**config.mk**
```make
export PLATFORM = ihp-sg13g2
export DESIGN_NAME = uart_rx
export DESIGN_NICKNAME = d
export VERILOG_FILES = /design/src/rtl/uart_rx.sv
export SDC_FILE = /design/constraint.sdc
export NUM_CORES = 1
export LEC_CHECK = 0
export ABC_AREA = 1
export BUFFER_PORTS_ARGS = -buffer_cell sg13g2_buf_2
export CAP_MARGIN = 20
export CORE_MARGIN = 20
export CORE_UTILIZATION = 59
export CTS_BUF_LIST = sg13g2_buf_4
export DETAILED_ROUTE_END_ITERATION = 8
export PLACE_DENSITY = 0.82
export SETUP_SLACK_MARGIN = 0.15
export SYNTH_ARGS = -nofsm -noshare
export SYNTH_HDL_FRONTEND = slang
export SYNTH_SLANG_ARGS = --single-unit
```
**constraint.sdc**
```tcl
create_clock -name clk -period 1.38 [get_ports clk]
set_clock_uncertainty 0.1 [all_clocks]
set_input_delay 0.138 -clock clk [delete_from_list [all_inputs] [get_ports clk]]
set_output_delay 0.138 -clock clk [all_outputs]
set_load 0.03 [all_outputs]
```
**src/rtl/uart_rx.sv**
```systemverilog
// UART receiver: 8 data bits LSB first, 1 stop bit, with rx_valid/rx_rd handshake and sticky overrun.
// Optional even-parity bit and parity_err output are enabled by defining UART_RX_PARITY_EN.
module uart_rx #(
    parameter int BIT_CLKS = 434
) (
    input  logic       clk,
    input  logic       rst,
    input  logic       rxd,
    input  logic       rx_rd,
    output logic [7:0] rx_data,
    output logic       rx_valid,
    output logic       frame_err,
    output logic       overrun,
`ifdef UART_RX_PARITY_EN
    output logic       parity_err,
`endif
    output logic       rx_busy
);
    localparam int CW = (BIT_CLKS > 1) ? $clog2(BIT_CLKS) : 1;
    localparam logic [CW-1:0] HALF_LAST = CW'(BIT_CLKS / 2 - 1);
    localparam logic [CW-1:0] BIT_LAST  = CW'(BIT_CLKS - 1);

    typedef enum logic [2:0] {
        IDLE,
        START,
        DATA,
`ifdef UART_RX_PARITY_EN
        PARITY,
`endif
        STOP,
        WAIT_HIGH
    } state_t;

    state_t          state;
    state_t          state_next;
    logic            sync1;
    logic            rxs;
    logic [CW-1:0]   cnt;
    logic [2:0]      bit_idx;
    logic [7:0]      shreg;
    logic            done;
    logic            stop_bit;
    logic            half_tick;
    logic            bit_tick;
    logic            cnt_clr;
`ifdef UART_RX_PARITY_EN
    logic            par_bit;
`endif

    always_ff @(posedge clk or posedge rst) begin
        if (rst) begin
            sync1 <= 1'b1;
            rxs   <= 1'b1;
        end else begin
            sync1 <= rxd;
            rxs   <= sync1;
        end
    end

    always_ff @(posedge clk or posedge rst) begin
        if (rst) state <= IDLE;
        else     state <= state_next;
    end

    always_comb begin
        state_next = state;
        half_tick  = (cnt == HALF_LAST);
        bit_tick   = (cnt == BIT_LAST);
        case (state)
            IDLE:      if (!rxs) state_next = START;
            START:     if (half_tick) state_next = rxs ? IDLE : DATA;
            DATA: begin
                if (bit_tick && bit_idx == 3'd7) begin
`ifdef UART_RX_PARITY_EN
                    state_next = PARITY;
`else
                    state_next = STOP;
`endif
                end
            end
`ifdef UART_RX_PARITY_EN
            PARITY:    if (bit_tick) state_next = STOP;
`endif
            STOP:      if (bit_tick) state_next = rxs ? IDLE : WAIT_HIGH;
            WAIT_HIGH: if (rxs) state_next = IDLE;
            default:   state_next = IDLE;
        endcase
        // Counter restarts on every state change and at each full bit period,
        // so it tops out at BIT_CLKS-1 and never wraps mid-bit.
        cnt_clr = (state_next != state) || bit_tick || (state == IDLE) || (state == WAIT_HIGH);
    end

    assign rx_busy = (state != IDLE);

    always_ff @(posedge clk or posedge rst) begin
        if (rst) begin
            cnt      <= '0;
            bit_idx  <= 3'd0;
            shreg    <= 8'h00;
            done     <= 1'b0;
            stop_bit <= 1'b1;
`ifdef UART_RX_PARITY_EN
            par_bit  <= 1'b0;
`endif
        end else begin
            cnt  <= cnt_clr ? '0 : cnt + 1'b1;
            done <= 1'b0;
            if (state == START) bit_idx <= 3'd0;
            if (state == DATA && bit_tick) begin
                shreg   <= {rxs, shreg[7:1]};
                bit_idx <= bit_idx + 3'd1;
            end
`ifdef UART_RX_PARITY_EN
            if (state == PARITY && bit_tick) par_bit <= rxs;
`endif
            if (state == STOP && bit_tick) begin
                stop_bit <= rxs;
                done     <= 1'b1;
            end
        end
    end

    // A completing byte always wins; rx_rd in the same cycle only suppresses overrun.
    always_ff @(posedge clk or posedge rst) begin
        if (rst) begin
            rx_data    <= 8'h00;
            rx_valid   <= 1'b0;
            frame_err  <= 1'b0;
            overrun    <= 1'b0;
`ifdef UART_RX_PARITY_EN
            parity_err <= 1'b0;
`endif
        end else if (done) begin
            rx_data    <= shreg;
            rx_valid   <= 1'b1;
            frame_err  <= ~stop_bit;
`ifdef UART_RX_PARITY_EN
            parity_err <= ^{shreg, par_bit};
`endif
            if (rx_rd)         overrun <= 1'b0;
            else if (rx_valid) overrun <= 1'b1;
        end else if (rx_rd && rx_valid) begin
            rx_valid <= 1'b0;
            overrun  <= 1'b0;
        end
    end
endmodule
```
==> results.ini, run 1 <==
[status]
status=finished, final reports clean

[global_route]
use_metal2_pct=14.2
grt_most_used_layer=Metal2
grt_max_degree=9
grt-ovfl-total=0
grt_pass1_vias=1268
use_metal3_pct=8.17
grt_usage_pct=5.51
metal4_usage_pct=0.585
grt_pass1_wl_mm=7.50
antenna_found_initial=0

[cells_and_area]
nets=240
design_area_um2=3710
final_cell_mix=dfrbpq_1 (31), buf_1 (29), inv_1 (25)
drive_gt1_share_pct=26.7
syn2layout_area_growth_pct=21.0
antenna_cells=0
layout_commonest_cell=dfrbpq_1

[power_and_ir_drop]
p_leak_uw=0.0968
netSwitchingFraction_pct=17.4
ir_drop_uv=3240
p_per_area_nw_per_um2=625
p_seq_share_pct=69.2
internal-power_uw=1910
p_comb_share_pct=9.8
power.switching_uw=403
power_frac_clock_pct=21.0

[flow_run]
cap_violations=0

[setup_path]
cp_common_cell=nor2b_2
crit_path_end_kind=flip-flop
critPathKind=flip-flop to flip-flop
critPathTopFamily=simple AND/OR/NAND/NOR gates
reg2reg_setup_slack_ns=0.12
rr_endpoint=cnt[7]
path_cells=inv_2, nor2_2, nor2b_2, nand4_1, nand3_1, nor2b_2, buf_8, nor3_1
cp.required_ns=1.37
arrival_ns=1.25
path_buf_inv=2
crit_fanout=8
timing.rr.start=cnt[0]
crit_slowest_cell=nand4_1
reg2reg_depth=8
max_stage_delay_ns=0.22
cp-start-kind=flip-flop

[timing]
tightest_slew_ns=0.238
min_period_ns=1.26
period_share_pct=91.6
rsz0062_at_grt=yes
maxSlewViolCount=0
drv_fanout=0
tns_ns=0
layout_setup_ws_ns=0.116
fmax_ghz=0.791
hold_viol_final=0
relSlewSlack_pct=90.5
setup-violations-final=0

[drt]
route.detailed.drc=0
via_per_inst=5.85
post_drt_wl_per_cell_um=22.0
dr.pass1.iters=4
finalWirelength_mm=5.19
via_count=1380
ant_nets=0
drt_iter0_drc=75

[placed_design]
dpl.hpwl_mm=3.40
pre_cts_ws_ns=0.0968
place_area_um2=3260
place_congestion=0.476
io_buffer_count=15

[die]
num_io_pins=16
num_rows=18
dieArea_um2=12600
die_w_um=112
core_um2=4870
taps=0
die_h_um=112
initial_core_util_pct=63.0

[yosys]
synthXorXnorAreaFrac_pct=2.84
yosysSeqAreaShare_pct=60.7
synthTopCellsByArea=dfrbpq_1 (61%), nand2_1 (5.2%), inv_1 (4.3%)
synth_top_area_share_pct=60.7
ys_warn_count=1
avgSynthCellArea_um2=17.4
yosysTopAreaCell=dfrbpq_1
synth-simple-area-share_pct=20.5
synth.area.mux_share_pct=1.78
synth_fp_nets=180
synth.distinct_cells=23
ys_ff_latch=38
synth_area_um2=3060
synth_compound_area_share_pct=7.34
synth_comb_area_leader=simple AND/OR/NAND/NOR gates
syn_inst=176

[clock_tree]
cts_made_buffers=9
clk_pin_slew_ns=0.05
h-tree-depth=3
ctsRootBufferMaster=buf_4
cts_tree=built
clock-sinks=38
clock_latency_ns=0.22
cts_max_path_buffers=2

[min_path]
worstHoldStart=sync1
min_to=rxs
whs_path_depth=0
hold_path_class=flip-flop to flip-flop

layer usage:
metal   share of wire (%)  vias up  wire (µm)
Metal1                  -      718          -
Metal4                4.3        0        225
Metal5                  0        -          0
Metal2                 56      616       2900
Metal3                 40       46       2070
metrics by stage:
stage / total power [µW] / hold WS [ns] / std cells / utilization [%]
after floorplan: 1730 / 0.0836 / 176 / -
after global placement: 1760 / 0.0900 / 201 / 67.0
after detailed placement: 1770 / 0.0922 / 201 / 67.0
after CTS: 2260 / 0.110 / 216 / 71.0
after global routing: 2390 / 0.113 / 236 / 76.2
final: 2320 / 0.109 / 236 / 76.2
synthesized netlist by cell type, drive strengths merged:
library cell and number:
dfrbpq 38, mux2 3, nor3 15, nor2 16
nor2b 2, inv 29, nand2b 2, nand2 24
a22oi 1, and2 1, nand3 10, buf 3
xnor2 6, nand4 3, o21ai 12, a21oi 11
cells by family (layout without fill, tap and decap cells):
logic type,after synthesis,count (layout)
xor gates and xnor gates,6,6
DFF,38,38
and+or+nand+nor,73,73
AOI/OAI and AO/OA,24,24
muxes,3,3
buffers and inverters,32,92
worst max-delay path by stage:
stage                     depth (start not counted)  slack, ns    endpoint  startpoint
after floorplan                                   1       0.27  bit_idx[0]         rst
after global placement                            8       0.12      cnt[6]      cnt[0]
after detailed placement                          8        0.1      cnt[4]      cnt[0]
after CTS                                         8       0.16      cnt[1]      cnt[4]
after global routing                              9       0.08      cnt[7]      cnt[0]
final                                             8       0.12      cnt[7]      cnt[0]
what timing repair did:
action	CTS	global route
gates cloned	0	0
endpoints found under the setup margin	12	15
gates resized for setup	3	23
setup buffers	2	20
endpoints found under the hold margin	3	0
pin swaps	1	8
hold buffers	2	0
sequential cells by signal (all words and copies together) (netlist names):
signal and count:
bit_idx 3, cnt 9, done 1, frame_err 1
overrun 1, rx_data 8, rx_valid 1, rxs 1
shreg 8, state 3, stop_bit 1, sync1 1
power groups by stage:
stage / combinational [µW] / clock [µW] / sequential (µW)
floorplan: 121 / 0 / 1610
global placement: 153 / 0 / 1610
detailed placement: 159 / 0 / 1610
CTS: 165 / 496 / 1600
global route: 246 / 536 / 1600
finish: 227 / 487 / 1600
cell type report:
type                       count  area, µm²
sequential                    38       1870
fill                         202       1160
multi-input combinational    106       1060
timing repair buffer          52        459
inverter                      29        172
clock buffer                   9        131
clock inverter                 2       10.9
Power figures use the tool's default switching activity.
==> run 2, diff against run 1 <==
--- a/config.mk
+++ b/config.mk
@@ -9,10 +9,10 @@
 export BUFFER_PORTS_ARGS = -buffer_cell sg13g2_buf_2
 export CAP_MARGIN = 20
 export CORE_MARGIN = 20
-export CORE_UTILIZATION = 59
+export CORE_UTILIZATION = 53
 export CTS_BUF_LIST = sg13g2_buf_4
 export DETAILED_ROUTE_END_ITERATION = 8
-export PLACE_DENSITY = 0.82
+export PLACE_DENSITY = 0.78
 export SETUP_SLACK_MARGIN = 0.15
 export SYNTH_ARGS = -nofsm -noshare
 export SYNTH_HDL_FRONTEND = slang
==> constraint.sdc (replaced) <==
create_clock -name clk -period 1.1 [get_ports clk]
set_clock_uncertainty 0.1 [all_clocks]
set_input_delay 0.11 -clock clk [delete_from_list [all_inputs] [get_ports clk]]
set_output_delay 0.11 -clock clk [all_outputs]
set_load 0.03 [all_outputs]
==> run 2 against run 1 <==
  * The run now ends with setup timing unresolved
  * Routed wire length is 14% higher
  * Combinational power is 62% higher
  * Fmax is essentially flat
  * Register-to-register slack worse by 0.28 ns
  * Final cell count grew 13%
  * Sequential share of layout area decreased by 4.6 points
==> results.ini, run 2 (synthesis gave the netlist of run 1 again) <==
[cells_and_area]
layout_commonest_cell=buf_1
nets=266
utilization_pct=74.7
drive_gt1_share_pct=31.1
reg_top3=cnt x9, rx_data x8, shreg x8
fillers=215
syn2layout_area_growth_pct=32.7
largest_reg_flops=9
final_cell_mix=buf_1 (49), dfrbpq_1 (33), inv_1 (28)
largest_register=cnt
design_area_um2=4070
antenna_cells=0

[die]
initial_core_util_pct=56.3
core_um2=5450
taps=0
dieArea_um2=13500
num_io_pins=16
die_w_um=116
die_h_um=116
num_rows=19

[min_path]
hold_path_class=primary input to asynchronous set/reset pin

[status]
failed_checks=setup timing
status=finished, violations left

[timing]
tns_ns=-1.91
fmax_ghz=0.790
tightest_slew_ns=0.226
period_share_pct=115
min_period_ns=1.27
rsz0062_at_grt=yes
setup-violations-final=21
drv_fanout=0
maxSlewViolCount=0
relSlewSlack_pct=91.0
layout_setup_ws_ns=-0.165
hold_viol_final=0

[placed_design]
io_buffer_count=15
pre_cts_ws_ns=-0.131
place_congestion=0.508
dpl.hpwl_mm=4.12
place_area_um2=3600

[power_and_ir_drop]
p_leak_uw=0.118
power_frac_clock_pct=21.5
power.switching_uw=555
p_comb_share_pct=12.2
netSwitchingFraction_pct=18.4
p_per_area_nw_per_um2=741
ir_drop_uv=5890
p_seq_share_pct=66.3
internal-power_uw=2460

[setup_path]
reg2reg_depth=10
critPathKind=flip-flop to flip-flop
crit_fanout=3
cp_common_cell=buf_1
critPathTopFamily=buffers and inverters
path_cells=inv_4, nand3_1, nor2b_2, buf_1, nand4_1, buf_1, buf_1, buf_1, buf_1, and2_1
cp.depth=10
cp-start-kind=flip-flop
crit_path_end_kind=flip-flop
max_stage_delay_ns=0.20
path_buf_inv=6
arrival_ns=1.28
crit_slowest_cell=dfrbpq_2
cp.required_ns=1.11

[global_route]
grt_pass1_wl_mm=8.85
grt_max_degree=9
grt_pass1_vias=1482
grt_usage_pct=5.87
antenna_found_initial=0
grt-ovfl-total=0

[clock_tree]
ctsRootBufferMaster=buf_4
h-tree-depth=3
cts_max_path_buffers=2
clock_latency_ns=0.23
clk_pin_slew_ns=0.04
cts_made_buffers=9
clock-sinks=38
cts_tree=built

[drt]
route.detailed.drc=0
dr.pass1.iters=4
drt_iter0_drc=85
finalWirelength_mm=5.93
via_per_inst=5.61
ant_nets=0
via_count=1499
post_drt_wl_per_cell_um=22.2

[flow_run]
cap_violations=0

## run 2: changes by cell type in the layout (fill, tap and decap cells not counted), moves of 5 or more
cell,previous run,this run
buf_8,1,6
buf_1,29,49
nand2_2,3,12
nor3_1,7,2
nand2_1,21,12
nor3_2,8,13
## run 2: path summary, 6_finish.rpt
path	slack [ns]	startpoint	to
worst max register to register	-0.17	cnt[6]	bit_idx[2]
worst min register to register	0.11	sync1	rxs
worst max-delay path	-0.17	cnt[6]	bit_idx[2]
max in group asynchronous	0.57	rst	shreg[2]
worst min-delay path	0.03	rst	shreg[7]
min in group clk	0.11	sync1	rxs
## run 2: area by class of cell
cell class,count,area [µm²],area share [%]
Clock inverter,7,38.1,0.937
Multi-Input combinational cell,106,1130,27.8
Sequential cell,38,1870,46.0
Timing Repair Buffer,78,720,17.7
Inverter,29,176,4.33
Clock buffer,9,131,3.21
## run 2: power groups by stage
stage / Combinational [µW] / Sequential, µW / Clock, µW
CTS: 340 / 1990 / 656
global route: 407 / 2000 / 712
global placement: 292 / 2010 / 0
floorplan: 157 / 2020 / 0
finish: 367 / 2000 / 648
detailed placement: 306 / 2010 / 0
## run 2: stage by stage
| stage | total power, µW | instances | hold slack (ns) |
|---|---|---|---|
| 2_1_floorplan | 2180 | 176 | 0.0608 |
| 5_1_grt | 3120 | 267 | 0.0336 |
| 3_5_place_dp | 2320 | 232 | 0.0932 |
| 4_1_cts | 2990 | 258 | 0.0356 |
| 3_3_place_gp | 2300 | 232 | 0.0898 |
| 6_report | 3010 | 267 | 0.0338 |
## run 2: repair_timing
action,in CTS,in global routing
pin swaps,2,7
hold endpoints to repair,3,0
setup buffers,8,9
gates resized for setup,12,15
hold buffers,2,0
setup endpoints to repair,25,26
## run 2: per-layer routing
| layer | global-route usage, % | wire length [µm] | vias up |
|---|---|---|---|
| Metal4 | 0.175 | 343 | 0 |
| Metal3 | 8.13 | 2160 | 55 |
| Metal5 | 0 | 0 | - |
| Metal2 | 16.3 | 3430 | 670 |
| Metal1 | - | - | 774 |
